The PDK used here is ASAP7 with modified .lib files: the timing, capacitance and power values were changed, while the .lef, .gds and wire RC files are unchanged. All results below are for the modified .lib, and differ from what the original PDK gives.

<file path="src/rtl/parking_emu_pkg.sv">
// Shared types and sensor patterns for the parking-lot gate emulator.
package parking_emu_pkg;

   typedef enum logic [2:0] {
      IDLE     = 3'd0,
      S_FIRST  = 3'd1,
      S_BOTH   = 3'd2,
      S_SECOND = 3'd3,
      S_CLEAR  = 3'd4
   } emu_state_t;

   localparam logic [1:0] PAT_ENTER_FIRST = 2'b10;
   localparam logic [1:0] PAT_EXIT_FIRST  = 2'b01;
   localparam logic [1:0] PAT_BOTH        = 2'b11;
   localparam logic [1:0] PAT_CLEAR       = 2'b00;

   // {a,b} shown while in a given state; dir = 1 mirrors the enter pattern.
   function automatic logic [1:0] state_pattern(input emu_state_t st, input logic dir);
      logic [1:0] pat;
      case (st)
         S_FIRST:  pat = dir ? PAT_EXIT_FIRST : PAT_ENTER_FIRST;
         S_BOTH:   pat = PAT_BOTH;
         S_SECOND: pat = dir ? PAT_ENTER_FIRST : PAT_EXIT_FIRST;
         default:  pat = PAT_CLEAR;
      endcase
      return pat;
   endfunction

endpackage

</file>
<file path="src/rtl/parking_sensor_emulator_phase_timer.sv">
// Per-phase down-counter; a zero length is stretched to one cycle.
module phase_timer #(
   parameter int DWELL_W = 8
) (
   input  logic               clk,
   input  logic               reset,
   input  logic               load,
   input  logic [DWELL_W-1:0] length,
   output logic               expire
);

   logic [DWELL_W-1:0] count_q;
   logic [DWELL_W-1:0] count_d;

   // Load max(length,1)-1 on phase entry, then count down and hold at zero.
   always_comb begin
      count_d = count_q;
      if (load) begin
         if (length == '0) begin
            count_d = '0;
         end else begin
            count_d = length - DWELL_W'(1);
         end
      end else if (count_q != '0) begin
         count_d = count_q - DWELL_W'(1);
      end else begin
         count_d = count_q;
      end
   end

   // Counter register.
   always_ff @(posedge clk or negedge reset) begin
      if (!reset) begin
         count_q <= '0;
      end else begin
         count_q <= count_d;
      end
   end

   assign expire = (count_q == '0);

endmodule

</file>
<file path="src/rtl/parking_sensor_emulator.sv">
// Emulates photosensors a/b for one car entering, exiting or balking per start request.
module parking_sensor_emulator
   import parking_emu_pkg::*;
#(
   parameter int DWELL_W = 8
) (
   input  logic               clk,
   input  logic               reset,
   input  logic               start,
   input  logic               dir,
   input  logic               balk,
   input  logic [DWELL_W-1:0] dwell,
   input  logic               abort,
   output logic               a,
   output logic               b,
   output logic               busy,
   output logic               done
);

   emu_state_t         state_q, state_d;
   logic               dir_q, dir_d;
   logic               balk_q, balk_d;
   logic               backed_q, backed_d;
   logic [DWELL_W-1:0] dwell_q, dwell_d;
   logic [1:0]         ab_q, ab_d;
   logic               busy_q, busy_d;
   logic               done_q, done_d;
   logic               load_s;
   logic               expire_s;
   logic [DWELL_W-1:0] timer_len_s;

   // The start edge must load the live dwell since the latch is not yet updated.
   assign timer_len_s = (state_q == IDLE) ? dwell : dwell_q;

   phase_timer #(.DWELL_W(DWELL_W)) u_timer (
      .clk    (clk),
      .reset  (reset),
      .load   (load_s),
      .length (timer_len_s),
      .expire (expire_s)
   );

   // Next-state, latch capture and registered-output values.
   always_comb begin
      state_d  = state_q;
      dir_d    = dir_q;
      balk_d   = balk_q;
      backed_d = backed_q;
      dwell_d  = dwell_q;
      load_s   = 1'b0;
      done_d   = 1'b0;
      if ((state_q != IDLE) && abort) begin
         state_d = IDLE;
      end else begin
         case (state_q)
            IDLE: begin
               if (start) begin
                  dir_d    = dir;
                  balk_d   = balk;
                  dwell_d  = dwell;
                  backed_d = 1'b0;
                  load_s   = 1'b1;
                  state_d  = S_FIRST;
               end else begin
                  state_d = IDLE;
               end
            end
            S_FIRST: begin
               if (expire_s) begin
                  load_s  = 1'b1;
                  state_d = backed_q ? S_CLEAR : S_BOTH;
               end else begin
                  state_d = S_FIRST;
               end
            end
            S_BOTH: begin
               if (expire_s) begin
                  load_s   = 1'b1;
                  backed_d = balk_q;
                  state_d  = balk_q ? S_FIRST : S_SECOND;
               end else begin
                  state_d = S_BOTH;
               end
            end
            S_SECOND: begin
               if (expire_s) begin
                  load_s  = 1'b1;
                  state_d = S_CLEAR;
               end else begin
                  state_d = S_SECOND;
               end
            end
            S_CLEAR: begin
               if (expire_s) begin
                  state_d = IDLE;
                  done_d  = 1'b1;
               end else begin
                  state_d = S_CLEAR;
               end
            end
            default: begin
               state_d = IDLE;
            end
         endcase
      end
      ab_d   = state_pattern(state_d, dir_d);
      busy_d = (state_d != IDLE);
   end

   // State, latched event parameters and output registers.
   always_ff @(posedge clk or negedge reset) begin
      if (!reset) begin
         state_q  <= IDLE;
         dir_q    <= 1'b0;
         balk_q   <= 1'b0;
         backed_q <= 1'b0;
         dwell_q  <= '0;
         ab_q     <= 2'b00;
         busy_q   <= 1'b0;
         done_q   <= 1'b0;
      end else begin
         state_q  <= state_d;
         dir_q    <= dir_d;
         balk_q   <= balk_d;
         backed_q <= backed_d;
         dwell_q  <= dwell_d;
         ab_q     <= ab_d;
         busy_q   <= busy_d;
         done_q   <= done_d;
      end
   end

   assign a    = ab_q[1];
   assign b    = ab_q[0];
   assign busy = busy_q;
   assign done = done_q;

endmodule
</file>
<file path="config.mk">
export PLATFORM = asap7
export DESIGN_NAME = parking_sensor_emulator
export DESIGN_NICKNAME = d
export VERILOG_FILES = /design/src/rtl/parking_emu_pkg.sv /design/src/rtl/parking_sensor_emulator_phase_timer.sv /design/src/rtl/parking_sensor_emulator.sv
export SDC_FILE = /design/constraint.sdc
export NUM_CORES = 1
export LEC_CHECK = 0
export BC_NLDM_LIB_FILES = /design/modified/asap7sc7p5t_AO_RVT_FF_nldm_211120.lib /design/modified/asap7sc7p5t_INVBUF_RVT_FF_nldm_220122.lib /design/modified/asap7sc7p5t_OA_RVT_FF_nldm_211120.lib /design/modified/asap7sc7p5t_SIMPLE_RVT_FF_nldm_211120.lib /design/modified/asap7sc7p5t_SEQ_RVT_FF_nldm_220123.lib
export BUFFER_PORTS_ARGS = -buffer_cell BUFx2_ASAP7_75t_R
export CORE_MARGIN = 1
export CORE_UTILIZATION = 42
export CORNER = BC
export DETAILED_ROUTE_END_ITERATION = 16
export SLEW_MARGIN = 30
export SYNTH_ARGS = -nofsm -noshare
export SYNTH_HDL_FRONTEND = slang
export SYNTH_HIERARCHICAL = 1
export SYNTH_MINIMUM_KEEP_SIZE = 0
export SYNTH_SLANG_ARGS = --single-unit
</file>
<file path="constraint.sdc">
# times in ps, capacitances in fF
create_clock -name clk -period 650 [get_ports clk]
set_input_delay 32.5 -clock clk [delete_from_list [all_inputs] [get_ports clk]]
set_output_delay 32.5 -clock clk [all_outputs]
set_load 0.5 [all_outputs]
</file>
<file path="asap7_excerpts/config.mk">
# Some lines of asap7/config.mk
# The design's config.mk overrides what is set with ?=.
export DONT_USE_CELLS          = *x1p*_ASAP7* *xp*_ASAP7*
export DONT_USE_CELLS          += SDF* ICG*
export IO_PLACER_H             ?= M4
export IO_PLACER_V             ?= M5
export PLACE_DENSITY ?= 0.60
export MIN_ROUTING_LAYER       ?= M2
export MIN_CLK_ROUTING_LAYER   ?= M4
export MAX_ROUTING_LAYER       ?= M7
</file>
<file path="asap7_excerpts/tech.lef">
# Some lines of asap7/lef/asap7_tech_1x_201209.lef
LAYER M2
  TYPE ROUTING ;
  DIRECTION HORIZONTAL ;
  WIDTH 0.018 ;
  PITCH 0.045 0.036 ;
END M2
LAYER M3
  TYPE ROUTING ;
  DIRECTION VERTICAL ;
  PITCH 0.036 ;
  WIDTH 0.018 ;
END M3
LAYER M4
  TYPE ROUTING ;
  DIRECTION HORIZONTAL ;
  PITCH 0.048 ;
  WIDTH 0.024 ;
END M4
LAYER M5
  TYPE ROUTING ;
  DIRECTION VERTICAL ;
  PITCH 0.048 ;
  WIDTH 0.024 ;
END M5
LAYER M6
  TYPE ROUTING ;
  DIRECTION HORIZONTAL ;
  PITCH 0.064 ;
  WIDTH 0.032 ;
END M6
LAYER M7
  TYPE ROUTING ;
  DIRECTION VERTICAL ;
  PITCH 0.064 ;
  WIDTH 0.032 ;
  TYPE ROUTING ;
  DIRECTION VERTICAL ;
END M7
# Some lines of asap7/lef/asap7sc7p5t_28_R_1x_220121a.lef
SITE asap7sc7p5t
  CLASS CORE ;
  SIZE 0.054 BY 0.270 ;
END asap7sc7p5t
</file>
<file path="asap7_excerpts/setRC.tcl">
# Some lines of asap7/setRC.tcl
# Resistance in kohm and capacitance in fF, per um of wire. Final timing uses extracted values instead.
set_layer_rc -layer M2 -resistance 4.62311E-02 -capacitance 1.84542E-01
set_layer_rc -layer M3 -resistance 3.63251E-02 -capacitance 1.53955E-01
set_layer_rc -layer M4 -resistance 2.03083E-02 -capacitance 1.89434E-01
set_layer_rc -layer M5 -resistance 1.93005E-02 -capacitance 1.71593E-01
set_layer_rc -layer M6 -resistance 1.18619E-02 -capacitance 1.76146E-01
set_layer_rc -layer M7 -resistance 1.25311E-02 -capacitance 1.47030E-01
set_wire_rc -signal -resistance 3.23151E-02 -capacitance 1.73323E-01
set_wire_rc -clock -resistance 5.13971E-02 -capacitance 1.44549E-01
</file>
<file path="asap7_excerpts/modified/cells.lib">
/* modified .lib (not the original values) */
/* Excerpt of the modified library that the flow read. It holds, for a selection of cell families,
   the type with the most total area after synthesis of run 1. It also covers part of the worst
   setup path after synthesis of run 1. Delay tables are given for some arcs of that path, cut to
   the rows and columns near its slews and loads. Where several tables fit an arc's edges, the
   slowest sets its delay; tables that set no delay on this path are left out. The other tables are
   samples, cut to their first index points. All files have the units and conditions of the first.
   Other cells, attributes and tables are omitted. */
/* /design/modified/asap7sc7p5t_AO_RVT_FF_nldm_211120.lib (modified) */
library (asap7sc7p5t_AO_RVT_FF_nldm_211120) {
  delay_model : table_lookup;
  capacitive_load_unit (1,ff);
  leakage_power_unit : "1pW";
  time_unit : "1ps";
  voltage_unit : "1V";
  nom_voltage : 0.77;
  lu_table_template (delay_template_7x7_x1) {
    variable_1 : input_net_transition;
    variable_2 : total_output_net_capacitance;
  }
  power_lut_template (power_template_7x7_x1) {
    variable_1 : input_transition_time;
    variable_2 : total_output_net_capacitance;
  }
  cell (AO21x1_ASAP7_75t_R) {
    area : 0.08748;
    leakage_power () {
      value : 63.9718;
    }
    pin (Y) {
      direction : output;
      function : "(A1 * A2) + (B)";
      timing () {
        related_pin : "A2";
        timing_sense : positive_unate;
        timing_type : combinational;
        cell_rise (delay_template_7x7_x1) {
          index_1 ("10, 20");
          index_2 ("0.72, 1.44");
          values ( \
            "18.1804, 21.1732", \
            "21.0452, 24.1113" \
          );
        }
      }
      internal_power () {
        related_pin : "B";
        when : "(!A1 * !A2)";
        rise_power (power_template_7x7_x1) {
          index_1 ("5, 10");
          index_2 ("0.72, 1.44");
          values ( \
            "0.102142, 0.106947", \
            "0.0972372, 0.101191" \
          );
        }
      }
    }
    pin (A1) {
      direction : input;
      capacitance : 0.551807;
      rise_capacitance : 0.551807;
      fall_capacitance : 0.544321;
    }
    pin (A2) {
      direction : input;
      capacitance : 0.564414;
      rise_capacitance : 0.564414;
      fall_capacitance : 0.564261;
    }
    pin (B) {
      direction : input;
      capacitance : 0.564672;
      rise_capacitance : 0.557868;
      fall_capacitance : 0.564672;
    }
  }
}
/* /design/modified/asap7sc7p5t_INVBUF_RVT_FF_nldm_220122.lib (modified) */
library (asap7sc7p5t_INVBUF_RVT_FF_nldm_211120) {
  lu_table_template (delay_template_7x7_x1) {
    variable_1 : input_net_transition;
    variable_2 : total_output_net_capacitance;
  }
  cell (BUFx6f_ASAP7_75t_R) {
    area : 0.1458;
    leakage_power () {
      value : 182.651;
    }
    pin (Y) {
      direction : output;
      function : "A";
      timing () {
        related_pin : "A";
        timing_sense : positive_unate;
        timing_type : combinational;
        cell_rise (delay_template_7x7_x1) {
          index_1 ("5, 10, 20");
          index_2 ("2.88, 5.76, 11.52");
          values ( \
            "10.0616, 11.5905, 14.2342", \
            "11.4797, 13.0008, 15.6216", \
            "13.7614, 15.3001, 17.9322" \
          );
        }
      }
    }
    pin (A) {
      direction : input;
      capacitance : 1.09319;
      rise_capacitance : 1.09319;
      fall_capacitance : 1.09029;
    }
  }
  cell (INVx1_ASAP7_75t_R) {
    area : 0.04374;
    leakage_power () {
      value : 21.8529;
    }
    pin (Y) {
      direction : output;
      function : "!A";
      timing () {
        related_pin : "A";
        timing_sense : negative_unate;
        timing_type : combinational;
        cell_fall (delay_template_7x7_x1) {
          index_1 ("5, 10, 20, 40");
          index_2 ("2.88, 5.76");
          values ( \
            "9.92394, 16.7272", \
            "11.5971, 18.3341", \
            "14.6461, 21.6742", \
            "19.0682, 27.7949" \
          );
        }
      }
    }
    pin (A) {
      direction : input;
      capacitance : 0.731576;
      rise_capacitance : 0.731535;
      fall_capacitance : 0.731576;
    }
  }
}
/* /design/modified/asap7sc7p5t_OA_RVT_FF_nldm_211120.lib (modified) */
library (asap7sc7p5t_OA_RVT_FF_nldm_211120) {
  lu_table_template (delay_template_7x7_x1) {
    variable_1 : input_net_transition;
    variable_2 : total_output_net_capacitance;
  }
  cell (OA21x2_ASAP7_75t_R) {
    area : 0.10206;
    leakage_power () {
      value : 69.8519;
    }
    pin (Y) {
      direction : output;
      function : "(A1 * B) + (A2 * B)";
      timing () {
        related_pin : "B";
        timing_sense : positive_unate;
        timing_type : combinational;
        when : "(A1 * !A2)";
        cell_rise (delay_template_7x7_x1) {
          index_1 ("20, 40");
          index_2 ("1.44, 2.88");
          values ( \
            "27.4508, 31.1421", \
            "31.4839, 35.2714" \
          );
        }
      }
    }
    pin (A1) {
      direction : input;
      capacitance : 0.556521;
      rise_capacitance : 0.549108;
      fall_capacitance : 0.556521;
    }
    pin (A2) {
      direction : input;
      capacitance : 0.583641;
      rise_capacitance : 0.583641;
      fall_capacitance : 0.583579;
    }
    pin (B) {
      direction : input;
      capacitance : 0.572689;
      rise_capacitance : 0.572689;
      fall_capacitance : 0.566327;
    }
  }
}
/* /design/modified/asap7sc7p5t_SIMPLE_RVT_FF_nldm_211120.lib (modified) */
library (asap7sc7p5t_SIMPLE_RVT_FF_nldm_250407) {
  lu_table_template (delay_template_7x7) {
    variable_1 : input_net_transition;
    variable_2 : total_output_net_capacitance;
  }
  power_lut_template (power_template_7x7) {
    variable_1 : input_transition_time;
    variable_2 : total_output_net_capacitance;
  }
  cell (AND2x2_ASAP7_75t_R) {
    area : 0.08748;
    cell_leakage_power : 64.8865;
    leakage_power () {
      value : 64.8865;
    }
    pin (Y) {
      direction : output;
      function : "(A * B)";
    }
    pin (A) {
      direction : input;
      capacitance : 0.616424;
      rise_capacitance : 0.616424;
      fall_capacitance : 0.604117;
    }
    pin (B) {
      direction : input;
      capacitance : 0.628942;
      rise_capacitance : 0.627992;
      fall_capacitance : 0.628942;
    }
  }
  cell (AND4x1_ASAP7_75t_R) {
    area : 0.10206;
    pin (Y) {
      direction : output;
      function : "(A * B * C * D)";
      timing () {
        related_pin : "D";
        timing_sense : positive_unate;
        timing_type : combinational;
        cell_rise (delay_template_7x7) {
          index_1 ("10, 20, 40, 80");
          index_2 ("0.72, 1.44");
          values ( \
            "23.6872, 26.7735", \
            "24.8001, 27.886", \
            "26.3368, 29.499", \
            "28.6218, 31.8487" \
          );
        }
      }
    }
    pin (A) {
      direction : input;
      capacitance : 0.716773;
      rise_capacitance : 0.715463;
      fall_capacitance : 0.716773;
    }
    pin (B) {
      direction : input;
      capacitance : 0.669106;
      rise_capacitance : 0.669106;
      fall_capacitance : 0.657614;
    }
    pin (C) {
      direction : input;
      capacitance : 0.667201;
      rise_capacitance : 0.667201;
      fall_capacitance : 0.654689;
    }
    pin (D) {
      direction : input;
      capacitance : 0.686761;
      rise_capacitance : 0.686761;
      fall_capacitance : 0.673454;
    }
  }
  cell (NAND2x1_ASAP7_75t_R) {
    area : 0.08748;
    cell_leakage_power : 58.4182;
    leakage_power () {
      value : 58.4182;
    }
    pin (Y) {
      direction : output;
      function : "(!A) + (!B)";
      timing () {
        related_pin : "B";
        timing_sense : negative_unate;
        timing_type : combinational;
        cell_rise (delay_template_7x7) {
          index_1 ("20, 40");
          index_2 ("0.72, 1.44");
          values ( \
            "16.0739, 20.544", \
            "21.3275, 27.184" \
          );
        }
      }
    }
    pin (A) {
      direction : input;
      capacitance : 0.917133;
      rise_capacitance : 0.917133;
      fall_capacitance : 0.888513;
    }
    pin (B) {
      direction : input;
      capacitance : 0.918467;
      rise_capacitance : 0.917099;
      fall_capacitance : 0.918467;
    }
  }
  cell (NOR2x1_ASAP7_75t_R) {
    area : 0.08748;
    cell_leakage_power : 20.1841;
    leakage_power () {
      value : 20.1841;
    }
    pin (Y) {
      direction : output;
      function : "(!A * !B)";
      timing () {
        related_pin : "B";
        timing_sense : negative_unate;
        timing_type : combinational;
        cell_rise (delay_template_7x7) {
          index_1 ("20, 40");
          index_2 ("0.72, 1.44, 2.88");
          values ( \
            "8.57162, 11.1883, 15.3863", \
            "10.7982, 14.1995, 19.6809" \
          );
        }
      }
      internal_power () {
        related_pin : "B";
        rise_power (power_template_7x7) {
          index_1 ("5, 10, 20");
          index_2 ("0.72, 1.44, 2.88");
          values ( \
            "0.437083, 0.447184, 0.455308", \
            "0.425852, 0.434229, 0.445268", \
            "0.423868, 0.428118, 0.435158" \
          );
        }
      }
    }
    pin (A) {
      direction : input;
      capacitance : 0.99139;
      rise_capacitance : 0.958003;
      fall_capacitance : 0.99139;
    }
    pin (B) {
      direction : input;
      capacitance : 1.00481;
      rise_capacitance : 1.00481;
      fall_capacitance : 1.00303;
    }
  }
  cell (OR4x1_ASAP7_75t_R) {
    area : 0.10206;
    cell_leakage_power : 44.3886;
    leakage_power () {
      value : 44.3886;
    }
    pin (Y) {
      direction : output;
      function : "(A) + (B) + (C) + (D)";
      timing () {
        related_pin : "A";
        timing_sense : positive_unate;
        timing_type : combinational;
        cell_rise (delay_template_7x7) {
          index_1 ("5, 10, 20");
          index_2 ("0.72, 1.44");
          values ( \
            "8.9615, 10.8118", \
            "10.2419, 12.0945", \
            "12.007, 13.8965" \
          );
        }
      }
    }
    pin (A) {
      direction : input;
      capacitance : 0.742331;
      rise_capacitance : 0.742331;
      fall_capacitance : 0.740579;
    }
    pin (B) {
      direction : input;
      capacitance : 0.693419;
      rise_capacitance : 0.680423;
      fall_capacitance : 0.693419;
    }
    pin (C) {
      direction : input;
      capacitance : 0.691937;
      rise_capacitance : 0.677623;
      fall_capacitance : 0.691937;
    }
    pin (D) {
      direction : input;
      capacitance : 0.712401;
      rise_capacitance : 0.696837;
      fall_capacitance : 0.712401;
    }
  }
  cell (TIEHIx1_ASAP7_75t_R) {
    area : 0.04374;
    cell_leakage_power : 0.432423;
    leakage_power () {
      value : 0.432423;
    }
    pin (H) {
      direction : output;
      function : "1";
    }
  }
  cell (XOR2x2_ASAP7_75t_R) {
    area : 0.16038;
    cell_leakage_power : 85.1688;
    leakage_power () {
      value : 85.1688;
    }
    pin (Y) {
      direction : output;
      function : "(A * !B) + (!A * B)";
      timing () {
        related_pin : "A";
        timing_sense : non_unate;
        timing_type : combinational;
        cell_rise (delay_template_7x7) {
          index_1 ("5, 10");
          index_2 ("1.44, 2.88, 5.76");
          values ( \
            "22.2974, 24.7928, 29.0408", \
            "23.7137, 26.2132, 30.4603" \
          );
        }
      }
    }
    pin (A) {
      direction : input;
      capacitance : 1.07549;
      rise_capacitance : 0.992217;
      fall_capacitance : 1.07549;
    }
    pin (B) {
      direction : input;
      capacitance : 1.16828;
      rise_capacitance : 1.16828;
      fall_capacitance : 1.16122;
    }
  }
}
/* /design/modified/asap7sc7p5t_SEQ_RVT_FF_nldm_220123.lib (modified) */
library (asap7sc7p5t_SEQ_RVT_FF_nldm_220123) {
  lu_table_template (delay_template_7x7) {
    variable_1 : input_net_transition;
    variable_2 : total_output_net_capacitance;
  }
  power_lut_template (passive_power_template_7x1) {
    variable_1 : input_transition_time;
  }
  cell (DFFASRHQNx1_ASAP7_75t_R) {
    area : 0.37908;
    leakage_power () {
      value : 110.589;
    }
    pin (QN) {
      direction : output;
      function : "IQN";
      timing () {
        related_pin : "CLK";
        timing_sense : non_unate;
        timing_type : rising_edge;
        cell_rise (delay_template_7x7) {
          index_1 ("5, 10");
          index_2 ("1.44, 2.88, 5.76");
          values ( \
            "35.2139, 40.2857, 48.7056", \
            "36.5409, 41.6151, 50.0332" \
          );
        }
      }
    }
    pin (CLK) {
      direction : input;
      capacitance : 0.553467;
      rise_capacitance : 0.553467;
      fall_capacitance : 0.553254;
      internal_power () {
        when : "(!D * !RESETN * !SETN * !QN)";
        rise_power (passive_power_template_7x1) {
          index_1 ("5, 10");
          values ( \
            "0.24084, 0.237355" \
          );
        }
      }
    }
    pin (D) {
      direction : input;
      capacitance : 0.685772;
      rise_capacitance : 0.685772;
      fall_capacitance : 0.682562;
    }
    pin (RESETN) {
      direction : input;
      capacitance : 0.8832;
      rise_capacitance : 0.8832;
      fall_capacitance : 0.880333;
    }
    pin (SETN) {
      direction : input;
      capacitance : 1.28091;
      rise_capacitance : 1.27832;
      fall_capacitance : 1.28091;
    }
    ff (IQN,IQNN) {
      clear : "!SETN";
      clocked_on : "CLK";
      next_state : "!D";
      preset : "!RESETN";
    }
  }
}
</file>
(results with the modified .lib)
After elaboration in Yosys (flattened, before gate mapping)
Index checks and enable logic that the tools add are counted.
Widths: inputs -> output; s select.
{ "totals": {"register_bits": 26, "input_bits": 14, "output_inout_bits": 4, "elab_cells": 61} }
{ "classes": {"addsub": 2, "n_eq_ne": 9, "n_mux": 28, "n_bitwise": 1, "n_reduce_logical": 12} }
{ "op_table": {"columns": ["cell", "n"], "rows": [
  ["$mux 8", 4],
  ["$logic_not 8->1", 2],
  ["$sub 8x1->8 const B", 2],
  ["$mux 3", 5],
  ["$pmux 3 s5", 1],
  ["$eq 3x2->1 const B", 4],
  ["$mux 1", 11],
  ["$mux 2", 4],
  ["$reduce_bool 8->1", 1],
  ["$eq 3x1->1 const B", 2],
  ["$pmux 2 s3", 1],
  ["$reduce_bool 3->1", 2],
  ["$ne 2x2->1 const B", 2],
  ["$pmux 1 s2", 2],
  ["$reduce_and 4->1", 1],
  ["$reduce_bool 2->1", 2],
  ["$eq 3x3->1 const B", 1],
  ["$logic_not 3->1", 1],
  ["$reduce_and 3->1", 1],
  ["$reduce_or 3->1", 1],
  ["$logic_and 1x1->1", 1],
  ["$not 1->1", 1]
]} }

Longest topological paths before layout
Gate-level depths: netlist of run 1.
{ "depth": {"depth_word": 6, "depth_mapped": 12, "mapped_depth_nobuf": 10} }

Hierarchy
The synthesis of run 1 kept the hierarchy.
{ "by_module_without_submodules": {"columns": ["module", "instances", "cells_each", "area_per_inst_um2", "seq_area_each_um2"], "rows": [
  ["parking_sensor_emulator", 1, 111, 15.411, 6.823],
  ["phase_timer", 1, 69, 9.098, 3.033]
]} }

Worst setup path before layout of run 1
No wires, ideal clock.
{ "synth_timing": {"path_kind": "register -> register", "startpoint": "reg u_timer.count_q[0]", "endpoint": "reg u_timer.count_q[0]", "setup_time_ps": 5.1, "t_arrival_ps": 265.2, "required_time_ps": 644.9, "slack_ps": 379.7, "stages_incl_launch_ff": 13, "n_path_buf": 2, "synth_period_minus_slack_ps": 270.3, "cell_sequence": "DFFASRHQNx1 -> AND4x1 -> BUFx6f -> AND4x2 -> INVx1 -> NOR2x1 -> AO21x1 -> AND2x2 -> BUFx6f -> INVx1 -> NAND2x1 -> OA21x2 -> NOR2x1"} }
{ "synth_between": {"elab_chain_cells": 5, "elab_cells_between_ends": 9, "classes_between": "add/sub: 1; mux: 5; reduce/logical: 3"} }
{ "synth_rtl": {"columns": ["item", "line_no", "text"], "rows": [
  ["from (decl)", "parking_sensor_emulator_phase_timer.sv:12", "logic [DWELL_W-1:0] count_q;"],
  ["from (signal assigned)", "parking_sensor_emulator_phase_timer.sv:36", "count_q <= count_d;"],
  ["$logic_not 8->1 (*)", "parking_sensor_emulator_phase_timer.sv:40", "assign expire = (count_q == '0);"],
  ["via expire_s", "parking_sensor_emulator.sv:29", "logic expire_s;"],
  ["$mux 1 (*)", "parking_sensor_emulator.sv:69, parking_sensor_emulator.sv:77, parking_sensor_emulator.sv:86", null],
  ["$pmux 1 s2 (*)", "parking_sensor_emulator.sv:55", "case (state_q)"],
  ["$mux 1 (*)", "parking_sensor_emulator.sv:52", "if ((state_q != IDLE) && abort) begin"],
  ["via load_s", "parking_sensor_emulator.sv:28", "logic load_s;"],
  ["$mux 8 or $reduce_bool 2->1 (tied branches)", null, null]
]} }
Mark *: on every way through the listed nets, which the timed path passes. The rest lies on a longest branch. The select of a mux whose other input is x is not followed.
A chain may end at the register's enable or synchronous reset.

Worst setup path after layout of run 1
Same ends and word-level chain as after synthesis.

Cells and area after synthesis of run 1, for the excerpt's cell types
{ "synth_cells_by_type": {"columns": ["lib_cell", "n", "area_um2"], "rows": [
  ["DFFASRHQNx1", 26, 9.856],
  ["NOR2x1", 22, 1.925],
  ["AO21x1", 21, 1.837],
  ["OA21x2", 8, 0.816],
  ["XOR2x2", 5, 0.802],
  ["NAND2x1", 9, 0.787],
  ["INVx1", 17, 0.744],
  ["BUFx6f", 5, 0.729],
  ["AND2x2", 7, 0.612],
  ["OR4x1", 6, 0.612],
  ["AND4x1", 5, 0.510],
  ["TIEHIx1", 2, 0.087],
  ["types not in the excerpt (16)", 47, 5.190],
  ["all cells", 180, 24.509]
]} }

Cell delays on the worst setup path before layout of run 1
No wires, ideal clock.
{ "synth_path_start": {"path_kind": "register -> register", "launch_clk_at_ps": 0.0} }
{ "synth_arcs": {"columns": ["lib_cell", "arc", "edges", "input_slew_ps", "output_load_fF", "arc_delay_ps", "t_out_ps"], "rows": [
  ["DFFASRHQNx1", "CLK -> QN", "rise -> rise", 0.0, 4.04, 42.3, 42.3],
  ["AND4x1", "D -> Y", "rise -> rise", 29.6, 1.09, 27.2, 69.5],
  ["BUFx6f", "A -> Y", "rise -> rise", 13.8, 6.38, 14.2, 83.7],
  ["AND4x2", "C -> Y", "rise -> rise", 8.9, 4.57, 35.3, 118.9],
  ["INVx1", "A -> Y", "rise -> fall", 23.1, 3.13, 16.0, 134.9],
  ["NOR2x1", "B -> Y", "fall -> rise", 20.5, 2.40, 14.1, 149.0],
  ["AO21x1", "A2 -> Y", "rise -> rise", 18.9, 0.63, 20.3, 169.3],
  ["AND2x2", "B -> Y", "rise -> rise", 10.0, 1.09, 16.5, 185.8],
  ["BUFx6f", "A -> Y", "rise -> rise", 7.9, 6.52, 12.8, 198.6],
  ["INVx1", "A -> Y", "rise -> fall", 8.9, 5.03, 16.3, 214.8],
  ["NAND2x1", "B -> Y", "fall -> rise", 26.6, 0.57, 16.8, 231.7],
  ["OA21x2", "B -> Y", "rise -> rise", 21.9, 1.00, 26.7, 258.4],
  ["NOR2x1", "B -> Y", "rise -> fall", 11.6, 0.68, 6.8, 265.2]
]} }
{ "synth_path_end": {"t_arrival_ps": 265.2, "required_time_ps": 644.9, "slack_ps": 379.7} }

(results with the modified .lib)
==> results of run 1 <==
## cells by family after synthesis
group           share of synthesized area
simple gates                       0.2659
other cells                      0.003569
xor+xnor                          0.03986
flops                              0.4021
buf+inv                           0.08031
compound gates                     0.2082
## registers in the layout (all words and copies together) (netlist names)
name             cells
busy                 1
u_timer/count_q      8
backed_q             1
dir_q                1
state_q              3
dwell_q              8
done                 1
balk_q               1
ab_q                 2
## synth_stat cells
| cell type | count |
|---|---|
| AOI21x1_ASAP7_75t_R | 9 |
| OR3x1_ASAP7_75t_R | 5 |
| NAND2x2_ASAP7_75t_R | 3 |
| AO21x1_ASAP7_75t_R | 21 |
| NOR2x1_ASAP7_75t_R | 22 |
| BUFx3_ASAP7_75t_R | 1 |
| BUFx6f_ASAP7_75t_R | 5 |
| OR4x1_ASAP7_75t_R | 6 |
| TIEHIx1_ASAP7_75t_R | 2 |
| NAND2x1_ASAP7_75t_R | 9 |
| DFFASRHQNx1_ASAP7_75t_R | 26 |
| AND4x1_ASAP7_75t_R | 5 |
| AND3x1_ASAP7_75t_R | 6 |
| XOR2x2_ASAP7_75t_R | 5 |
| OR2x2_ASAP7_75t_R | 3 |
| AND2x2_ASAP7_75t_R | 7 |
| BUFx2_ASAP7_75t_R | 4 |
| OA22x2_ASAP7_75t_R | 2 |
| AND2x4_ASAP7_75t_R | 2 |
| INVx1_ASAP7_75t_R | 17 |
| AND4x2_ASAP7_75t_R | 1 |
| OA211x2_ASAP7_75t_R | 1 |
| XNOR2x1_ASAP7_75t_R | 1 |
| BUFx4f_ASAP7_75t_R | 1 |
| OAI21x1_ASAP7_75t_R | 5 |
| AO32x1_ASAP7_75t_R | 2 |
| AOI211x1_ASAP7_75t_R | 1 |
| OA21x2_ASAP7_75t_R | 8 |
## metrics by stage
step           area (um2)    util   power, W  setup slack, ps
2_1_floorplan       25.56       -  0.0002466            379.7
5_1_grt             27.37  0.4966  0.0002899            333.4
3_5_place_dp        27.15  0.4926  0.0002553            348.1
6_report            27.37  0.4966  0.0002774            342.9
3_3_place_gp        27.15  0.4926  0.0002540            350.2
4_1_cts             27.37  0.4966  0.0002789            345.7
## power breakdown
part           internal, W  switching (W)  leakage, nW
Clock           0.00000531      0.0000183       0.0913
Sequential       0.0000663      0.0000247         1.71
Combinational    0.0000785      0.0000842         6.71
Total             0.000150       0.000127         8.52
## worst max-delay path, delay by kind of cell, from the launching register on
| family | cells | cell delay, ps |
|---|---|---|
| buffers and inverters | 2 | 43 |
| AO/OA/AOI/OAI | 2 | 49 |
| AND/OR/NAND/NOR | 6 | 160 |
| flip-flops | 1 | 50 |
## layer usage
metal	routed length, um	share of wire
M6	0	0
M7	0	0
M5	13	0.033
M3	185	0.47
M2	159	0.41
M4	33	0.084
## final cells by class
cell class / count / area [um2]
Timing Repair Buffer: 17 / 1.239
Clock buffer: 3 / 0.2187
Sequential cell: 26 / 9.856
Tie cell: 26 / 1.137
Inverter: 17 / 0.7436
Tap cell: 54 / 1.575
Multi-Input combinational cell: 124 / 12.60
Fill cell: 280 / 27.75
## worst max path at each step
stage	from	end	slack, ps	cells past startpoint
2_1_floorplan	u_timer/count_q[0]$_DFFE_PN0P_	u_timer/count_q[0]$_DFFE_PN0P_	380	12
3_3_place_gp	state_q[0]$_DFF_PN0_	u_timer/count_q[4]$_DFFE_PN0P_	350	7
3_5_place_dp	u_timer/count_q[0]$_DFFE_PN0P_	u_timer/count_q[0]$_DFFE_PN0P_	348	10
4_1_cts	state_q[0]$_DFF_PN0_	u_timer/count_q[4]$_DFFE_PN0P_	346	7
5_1_grt	state_q[0]$_DFF_PN0_	u_timer/count_q[4]$_DFFE_PN0P_	333	7
6_report	u_timer/count_q[0]$_DFFE_PN0P_	u_timer/count_q[0]$_DFFE_PN0P_	343	10
==> results.toml, run 1 <==
[placed_design]
gpl.final_weighted_congestion = 0.5623
placed_cells = 264
place_hpwl_um = 302
portBuffers = 17

[sta]
fin_skew_ps = 2.813
hold_viol_final = 0
maxSlewHeadroom = 0.6193
period_share = 0.4725
whs_ps = 9.008
finalSetupTns_ps = 0
setup_violations = 0
worstMarginPinSlew_ps = 121.8
max_freq_ghz = 3.256
setup_repair_after_global_routing_missed_its_margin = "no"
timing.final.crit_period_ps = 307.1
number_of_slew_limit_violations_in_the_final_report = 0

[critical_path]
critical_path.reg2reg.endpoint = "u_timer/count_q[0]$_DFFE_PN0P_"
worst_path_largest_cell_delay_ps = 50
cp_cell_sequence = "AND4x1 > AND4x2 > INVx1 > NOR2x1 > AO21x1 > AND2x2 > INVx1 > NAND2x1 > OA21x2 > NOR2x1"
worst_r2r_path_depth = 10
critical_path_arrival_ps = 340
cp.required_ps = 683
crit_path_end_kind = "flip-flop"
reg2reg_from = "u_timer/count_q[0]$_DFFE_PN0P_"
crit_fanout = 9
setup.worst_path.start_class = "flip-flop"
worst_path_max_delay_cell = "DFFASRHQNx1_ASAP7_75t_R"
timing_worst_setup_path_type = "reg -> reg"
ff2ff_setup_slack_ps = 343

[global_route]
grtUsageTotal = 0.05512
gr-max-usage-layer = "M2"
grtUsagem3 = 0.1061
grt_max_degree = 27
m2_layer_usage_reported_by_global_route = 0.1310
grt_pass1_wl_um = 650
global_route.overflow_total = 0
grt_use_m4 = 0.01359
number_of_global_route_vias_before_repair = 1459

[layout]
antenna_cells_inserted = 0
final_nets = 229
final_layout_size_suffix_gt1_frac = 0.2441
mostFrequentLayoutCells = "DFFASRHQNx1_ASAP7_75t_R (26), TIEHIx1_ASAP7_75t_R (26), NOR2x1_ASAP7_75t_R (22)"
instances_no_fill = 267
synthToLayoutAreaGrowth_pct = 11.66

[logic_synthesis]
fraction_of_post_synthesis_cell_area_in_the_top_cell_type_by_area = 0.4021
synth.yosys.warnings = 33
ys_seq_area_frac = 0.4021
synth_top_area_cell = "DFFASRHQNx1_ASAP7_75t_R"
synth_area_per_cell_um2 = 0.1362
yosys_register_bits = 26
ys_top_cells_by_area = "DFFASRHQNx1_ASAP7_75t_R (40%), NOR2x1_ASAP7_75t_R (7.9%), AO21x1_ASAP7_75t_R (7.5%)"
synthesis.area_um2 = 24.51
syn-instance-count = 180
synthDistinctLibCells = 28

[power]
leakage_nw = 8.518
p_per_area_nw_per_um2 = 10140
ir_drop_mv = 1.856

[detailed_routing]
first_pass_iters = 3
drt-total-wl_um = 392
drt-wirelength-per-cell_um = 1.468
drc_errors = 0
via_count = 1609
initialDrtViolationCount = 67
via_per_inst = 6.026
antenna_violating_nets_post_route = 0

[clocking]
clock_sink_count = 26
cts_htree_levels = 1
worst_skew_pair.late_latency_ps = 33
cts.hold.buffers_added = 0
cts.repair_timing.setup_buffer_count = 0
clockBufferDepth = 2
cts_root_buffer = "BUFx2_ASAP7_75t_R"
tritoncts = "done"
clock_pin_slew_of_the_registers_on_the_worst_case_setup_and_hold_paths_ps = 30
numCtsBuffers = 3
cts_resized = 0

[die]
num_rows = 27
placeableCoreArea_um2 = 55.11
initial_core_util = 0.4447
design.die.area_um2 = 92.91
fp.dieW_um = 9.639
io_pins = 18
chipHeight_um = 9.639

[min_path]
hold_path_class = "in -> async"

[status]
run_status = "finished, final reports clean"

[flow_run]
number_of_max_capacitance_violations_reported = 0
Note: power is estimated with default switching activity, not from simulation.
==> inputs of run 2 (changes only) <==
ABC_AREA = 1   (was unset)
clock period = 312 ps   (was 650 ps; I/O delays follow)
(results with the modified .lib)
==> run 2 against run 1 <==
  * Sequential share of layout area fell by 6.0 points
  * Non-clock buffer count rose by 15
  * Power rose to 2.8 times the previous value
  * Clock-buffer cell count did not move
  * Synthesized area rose by 16%
  * Clock skew rose by 1.4 ps
  * Critical path depth rose by 2
  * Global-route usage fell by 0.061 points
  * Routed wire length rose by 6.1%
  * Core utilization rose by 0.10 points
==> results.toml, run 2 <==
[logic_synthesis]
yosysMostFrequentCell = "NOR2x1_ASAP7_75t_R"
synth_simple_gate_area_share = 0.4026
ys_seq_area_frac = 0.3476
postSynth.asyncResetShare = 1.000
synth_xor_area_frac = 0.03393
synth-compound-area-share = 0.1249
synth_ff_type = "DFFASRHQNx1_ASAP7_75t_R"
synthDistinctLibCells = 30
synth_fa_ha_area_frac = 0
synthesis.area_um2 = 28.36
yosys_register_bits = 26
synth_area_per_cell_um2 = 0.1370
synth_top_area_cell = "DFFASRHQNx1_ASAP7_75t_R"
syn-instance-count = 207
ys_top_cells_by_area = "DFFASRHQNx1_ASAP7_75t_R (35%), NOR2x1_ASAP7_75t_R (17%), NOR3x1_ASAP7_75t_R (7.4%)"
synth_comb_area_leader = "simple AND/OR/NAND/NOR gates"
synth_top_cells_by_count = "NOR2x1_ASAP7_75t_R (55), INVx1_ASAP7_75t_R (27), DFFASRHQNx1_ASAP7_75t_R (26)"
fraction_of_post_synthesis_cell_area_in_the_top_cell_type_by_area = 0.3476
synth.yosys.warnings = 33

[status]
run_status = "finished, final reports clean"

[sta]
timing.final.crit_period_ps = 274.8
worstMarginPinSlew_ps = 88.76
fin_skew_ps = 4.240
finalSetupTns_ps = 0
period_share = 0.8808
postLayoutSetupSlackWorst_ps = 37.19
number_of_slew_limit_violations_in_the_final_report = 0
maxSlewHeadroom = 0.7226
hold_viol_final = 0
max_freq_ghz = 3.639
setup_repair_after_global_routing_missed_its_margin = "no"
setup_violations = 0
whs_ps = 0.6961

[global_route]
number_of_global_route_vias_before_repair = 1658
grt_pass1_wl_um = 716
grtUsageTotal = 0.05451
global_route.overflow_total = 0
grt_max_degree = 27

[power]
ir_drop_mv = 3.806
p_per_area_nw_per_um2 = 23230
p_sw_w = 0.0004040
internal-power_w = 0.0003593
switching_share_of_power = 0.5293
seqPwrFrac = 0.253
power.clock.fraction = 0.066
leakage_nw = 8.948
comb_power_share = 0.681

[detailed_routing]
dr_wl_m3_um = 201
drc_errors = 0
wl_m2_um = 178
via_count = 1715
drt-total-wl_um = 416
initialDrtViolationCount = 40
drt-wirelength-per-cell_um = 1.304
m4_routed_wirelength_um = 23
first_pass_iters = 4
antenna_violating_nets_post_route = 0
via_per_inst = 5.376

[flow_run]
number_of_max_capacitance_violations_reported = 0

[layout]
final_nets = 275
synthToLayoutAreaGrowth_pct = 15.89
layout_commonest_cell = "NOR2x1_ASAP7_75t_R"
final_layout_size_suffix_gt1_frac = 0.2819
instances_no_fill = 319
mostFrequentLayoutCells = "NOR2x1_ASAP7_75t_R (55), BUFx2_ASAP7_75t_R (31), INVx1_ASAP7_75t_R (27)"
utilization = 0.4976
antenna_cells_inserted = 0
top_regs = "dwell_q: 8 flops, u_timer/count_q: 8 flops, state_q: 3 flops"

[placed_design]
portBuffers = 17
placed_cells = 305
gpl.final_weighted_congestion = 0.5204
place_hpwl_um = 334
dp_slack_ps = 40.98

[die]
num_rows = 30
chipHeight_um = 10.22
io_pins = 18
fp.dieW_um = 10.22
placeableCoreArea_um2 = 66.05
initial_core_util = 0.4294
design.die.area_um2 = 104.4

[clocking]
cts_root_buffer = "BUFx2_ASAP7_75t_R"
cts_htree_levels = 1
clock_sink_count = 26
worst_skew_pair.late_latency_ps = 34
cts_resized = 0
clockBufferDepth = 2
clock_pin_slew_of_the_registers_on_the_worst_case_setup_and_hold_paths_ps = 32
numCtsBuffers = 3
cts.repair_timing.setup_buffer_count = 0
tritoncts = "done"

[critical_path]
cp.required_ps = 334
timing_worst_setup_path_type = "reg -> reg"
setup.worst_path.start_class = "flip-flop"
crit_path_end_kind = "flip-flop"
critical_path_arrival_ps = 297
crit_fanout = 9

[min_path]
hold_path_class = "in -> async"
-- run 2: cell types whose count changed after synthesis, moves of 5 or more --
cell / change
NOR2x1_ASAP7_75t_R: +33
NOR3x1_ASAP7_75t_R: +13
INVx1_ASAP7_75t_R: +10
NOR2x2_ASAP7_75t_R: +7
AND4x1_ASAP7_75t_R: -5
NAND2x1_ASAP7_75t_R: -5
NOR3x2_ASAP7_75t_R: +5
OA21x2_ASAP7_75t_R: -5
OR3x1_ASAP7_75t_R: -5
OR4x1_ASAP7_75t_R: -5
-- run 2: what timing repair did --
item / 4_1_cts / 5_1_grt
hold endpoints to repair: 36 / 0
setup endpoints to repair: 0 / 0
hold buffers: 11 / 0
-- run 2: final timing paths --
check                                                     from                        endpoint  cells after the start  slack [ps]
worst max-delay path            u_timer/count_q[0]$_DFFE_PN0P_  u_timer/count_q[7]$_DFFE_PN0P_                     12          37
worst min-delay path                                     reset          dwell_q[6]$_DFFE_PN0P_                      2         0.7
worst max register to register  u_timer/count_q[0]$_DFFE_PN0P_  u_timer/count_q[7]$_DFFE_PN0P_                     12          37
worst min register to register  u_timer/count_q[7]$_DFFE_PN0P_  u_timer/count_q[7]$_DFFE_PN0P_                      3          49
max in group asynchronous                                reset            state_q[1]$_DFF_PN0_                      2         289
min in group clk                                         abort                  done$_DFF_PN0_                      3           6
-- run 2: final cells by class --
cell class | count | area [um2]
Tie cell | 26 | 1.137
Tap cell | 60 | 1.750
Fill cell | 360 | 33.18
Sequential cell | 26 | 9.856
Multi-Input combinational cell | 139 | 15.92
Timing Repair Buffer | 32 | 2.391
Inverter | 33 | 1.589
Clock buffer | 3 | 0.2187
-- run 2: logic make-up (layout without fill, tap and decap cells) --
family                 Yosys count  in the layout
XOR/XNOR                         6              6
other                            2             26
AO/OA/AOI/OAI                   34             34
AND/OR/NAND/NOR                 99             99
flip-flops                      26             26
buffers and inverters           40             68
-- run 2: power by group through the flow --
stage / clock (W) / sequential (W) / combinational, W
detailed placement: 0 / 0.000197 / 0.000520
floorplan: 0 / 0.000192 / 0.000489
finish: 0.0000507 / 0.000193 / 0.000520
global route: 0.0000548 / 0.000197 / 0.000549
global placement: 0 / 0.000196 / 0.000520
CTS: 0.0000524 / 0.000194 / 0.000523
-- run 2: stage by stage --
stage,instance area (um2),total power [W]
after floorplan,29.41,0.0006807
after global placement,31.84,0.0007163
after detailed placement,31.84,0.0007164
after CTS,32.86,0.0007697
after global routing,32.86,0.0008002
final,32.86,0.0007634
-- run 2: layer usage --
layer  GRT usage  share of wire  vias to the layer above
M7             0              0                        -
M4       0.01282          0.055                       18
M2        0.1340           0.43                      928
M1             -              -                      716
M5       0.01668          0.031                        0
M3        0.1032           0.48                       53
M6             0              0                        0
-- run 2: worst max-delay path, stage by stage, from the launching register on --
cell	delay (ps)
DFFASRHQNx1_ASAP7_75t_R	50
NAND2x2_ASAP7_75t_R	21
OR4x1_ASAP7_75t_R	33
NOR2x1_ASAP7_75t_R	16
INVx1_ASAP7_75t_R	21
NOR2x1_ASAP7_75t_R	16
AND3x1_ASAP7_75t_R	22
NOR2x1_ASAP7_75t_R	7
INVx1_ASAP7_75t_R	13
INVx2_ASAP7_75t_R	18
AOI211x1_ASAP7_75t_R	22
NOR2x1_ASAP7_75t_R	12
INVx2_ASAP7_75t_R	6
==> inputs of run 3 (changes only) <==
BUFFER_PORTS_ARGS = unset   (was -buffer_cell BUFx2_ASAP7_75t_R)
DONT_BUFFER_PORTS = 1   (was unset)
(results with the modified .lib)
==> run 3 against run 2 <==
  * Largest cell class unchanged
  * Register-to-register slack worse by 3 ps
  * Critical path type unchanged
  * Core utilization up 0.20 points
  * Routed wire length rose by 2.9%
  * Die area unchanged
  * First-iteration DRC count fell by 20%
  * Largest power group unchanged
  * Worst setup slack got worse by 2.9 ps
  * Sequential power hardly changed
==> results.toml, run 3 (synthesis gave the netlist of run 2 again) <==
[clocking]
worst_skew_pair.late_latency_ps = 36
clock_pin_slew_of_the_registers_on_the_worst_case_setup_and_hold_paths_ps = 35
tritoncts = "done"
cts_htree_levels = 1
clock_sink_count = 26
clockBufferDepth = 2
numCtsBuffers = 3
cts_root_buffer = "BUFx2_ASAP7_75t_R"
cts_resized = 0

[critical_path]
crit_path_end_kind = "flip-flop"
cpMostUsedCell = "NOR2x1_ASAP7_75t_R"
cp_cell_sequence = "NAND2x2 > OR4x1 > NOR2x1 > INVx1 > NOR2x1 > AND3x1 > NOR2x1 > INVx1 > INVx2 > AOI211x1 > NOR2x1 > INVx2"
worst_path_largest_cell_delay_ps = 51
critical_path.reg2reg.endpoint = "u_timer/count_q[7]$_DFFE_PN0P_"
crit_fanout = 9
timing_worst_setup_path_type = "reg -> reg"
ff2ff_setup_slack_ps = 34
critical_path_arrival_ps = 303
worst_path_max_delay_cell = "DFFASRHQNx1_ASAP7_75t_R"
setup.worst_path.start_class = "flip-flop"
reg2reg_from = "u_timer/count_q[0]$_DFFE_PN0P_"
cp.required_ps = 337
worst_r2r_path_depth = 12

[power]
comb_power_share = 0.651
switching_share_of_power = 0.5065
internal-power_w = 0.0004030
p_sw_w = 0.0004137
p_per_area_nw_per_um2 = 24750
seqPwrFrac = 0.237
power.clock.fraction = 0.112
ir_drop_mv = 4.140
leakage_nw = 9.102

[sta]
timing.final.crit_period_ps = 277.7
period_share = 0.8901
fin_skew_ps = 4.293
postLayoutSetupSlackWorst_ps = 34.30
max_freq_ghz = 3.601
hold_viol_final = 0
number_of_slew_limit_violations_in_the_final_report = 0
finalSetupTns_ps = 0
setup_violations = 0
worstMarginPinSlew_ps = 98.14
setup_repair_after_global_routing_missed_its_margin = "no"
maxSlewHeadroom = 0.6933

[detailed_routing]
first_pass_iters = 3
drt-wirelength-per-cell_um = 1.354
initialDrtViolationCount = 32
drc_errors = 0
via_per_inst = 5.361
antenna_violating_nets_post_route = 0
via_count = 1694
drt-total-wl_um = 428

[die]
io_pins = 18
design.die.area_um2 = 104.4
initial_core_util = 0.4294
fp.dieW_um = 10.22
chipHeight_um = 10.22
num_rows = 30
placeableCoreArea_um2 = 66.05

[placed_design]
dpl_cell_area_um2 = 30.52
dp_slack_ps = 39.10
gpl.final_weighted_congestion = 0.5622
place_hpwl_um = 323.8
portBuffers = 0

[global_route]
number_of_global_route_vias_before_repair = 1669
grt_max_degree = 26
grtUsageTotal = 0.05615
grt_pass1_wl_um = 738
global_route.overflow_total = 0

[layout]
seq_area_um2 = 9.856
finish.instance_area_um2 = 32.99
mostFrequentLayoutCells = "NOR2x1_ASAP7_75t_R (55), BUFx2_ASAP7_75t_R (28), INVx1_ASAP7_75t_R (27)"
final.fill_count = 357
final_nets = 271
utilization = 0.4996
multiInputGateArea_um2 = 15.92
antenna_cells_inserted = 0
synthToLayoutAreaGrowth_pct = 16.35
final_layout_size_suffix_gt1_frac = 0.2734
top_regs = "dwell_q: 8 flops, u_timer/count_q: 8 flops, state_q: 3 flops"
layout_commonest_cell = "NOR2x1_ASAP7_75t_R"

[min_path]
worstHoldPathCells = 3
timing.hold.worst.start = "abort"
holdPathEnd = "done$_DFF_PN0_"
hold_path_class = "in -> reg"

[status]
run_status = "finished, final reports clean"

[flow_run]
number_of_max_capacitance_violations_reported = 0
-- run 3: how the worst max path moves through the flow --
stage | depth (start not counted) | slack (ps) | to | startpoint
detailed placement | 12 | 39 | u_timer/count_q[7]$_DFFE_PN0P_ | u_timer/count_q[0]$_DFFE_PN0P_
floorplan | 13 | 45 | u_timer/count_q[1]$_DFFE_PN0P_ | u_timer/count_q[0]$_DFFE_PN0P_
CTS | 12 | 32 | u_timer/count_q[7]$_DFFE_PN0P_ | u_timer/count_q[0]$_DFFE_PN0P_
finish | 12 | 34 | u_timer/count_q[7]$_DFFE_PN0P_ | u_timer/count_q[0]$_DFFE_PN0P_
global route | 12 | 20 | u_timer/count_q[7]$_DFFE_PN0P_ | u_timer/count_q[0]$_DFFE_PN0P_
global placement | 12 | 44 | u_timer/count_q[7]$_DFFE_PN0P_ | u_timer/count_q[0]$_DFFE_PN0P_
-- run 3: final cells by class --
| class | instances | area share |
|---|---|---|
| clock buffers | 4 | 0.01989 |
| inverters | 33 | 0.04817 |
| multi-input cells | 139 | 0.4825 |
| flip-flops and latches | 26 | 0.2987 |
| well taps | 60 | 0.05303 |
| tie cells | 26 | 0.03447 |
| repair buffers | 28 | 0.06319 |
-- run 3: per-layer routing --
metal  global-route usage  up-vias  routed length [um]
M1                      -      709                   -
M2                 0.1353      915                 184
M3                 0.1078       52                 203
M4                0.01042       18                  20
M5                0.02127        0                  20
M6                      0        0                   0
M7                      0        -                   0
-- run 3: power by group through the flow --
stage          combinational [W]  sequential, W  clock [W]
2_1_floorplan           0.000489       0.000192          0
3_3_place_gp            0.000505       0.000197          0
3_5_place_dp            0.000505       0.000197          0
4_1_cts                 0.000534       0.000195  0.0000929
5_1_grt                 0.000562       0.000198  0.0000958
6_report                0.000531       0.000194  0.0000916
-- run 3: stage by stage --
| step | std cells | power [W] | hold slack, ps |
|---|---|---|---|
| final | 316 | 0.0008167 | 2.642 |
| after global routing | 316 | 0.0008566 | 2.703 |
| after CTS | 316 | 0.0008216 | 2.238 |
| after detailed placement | 287 | 0.0007026 | 1.712 |
| after global placement | 287 | 0.0007024 | 1.671 |
| after floorplan | 231 | 0.0006807 | 0.8942 |
-- run 3: what timing repair did --
action,CTS,global route
hold buffers,25,0
endpoints found under the hold margin,42,0
setup buffers,0,0
-- run 3: critical path, delay by kind of cell (launching register included) --
| kind | cells | cell delay [ps] |
|---|---|---|
| and+or+nand+nor | 7 | 130 |
| buffers and inverters | 4 | 60 |
| DFF | 1 | 51 |
| AOI/OAI and AO/OA | 1 | 23 |
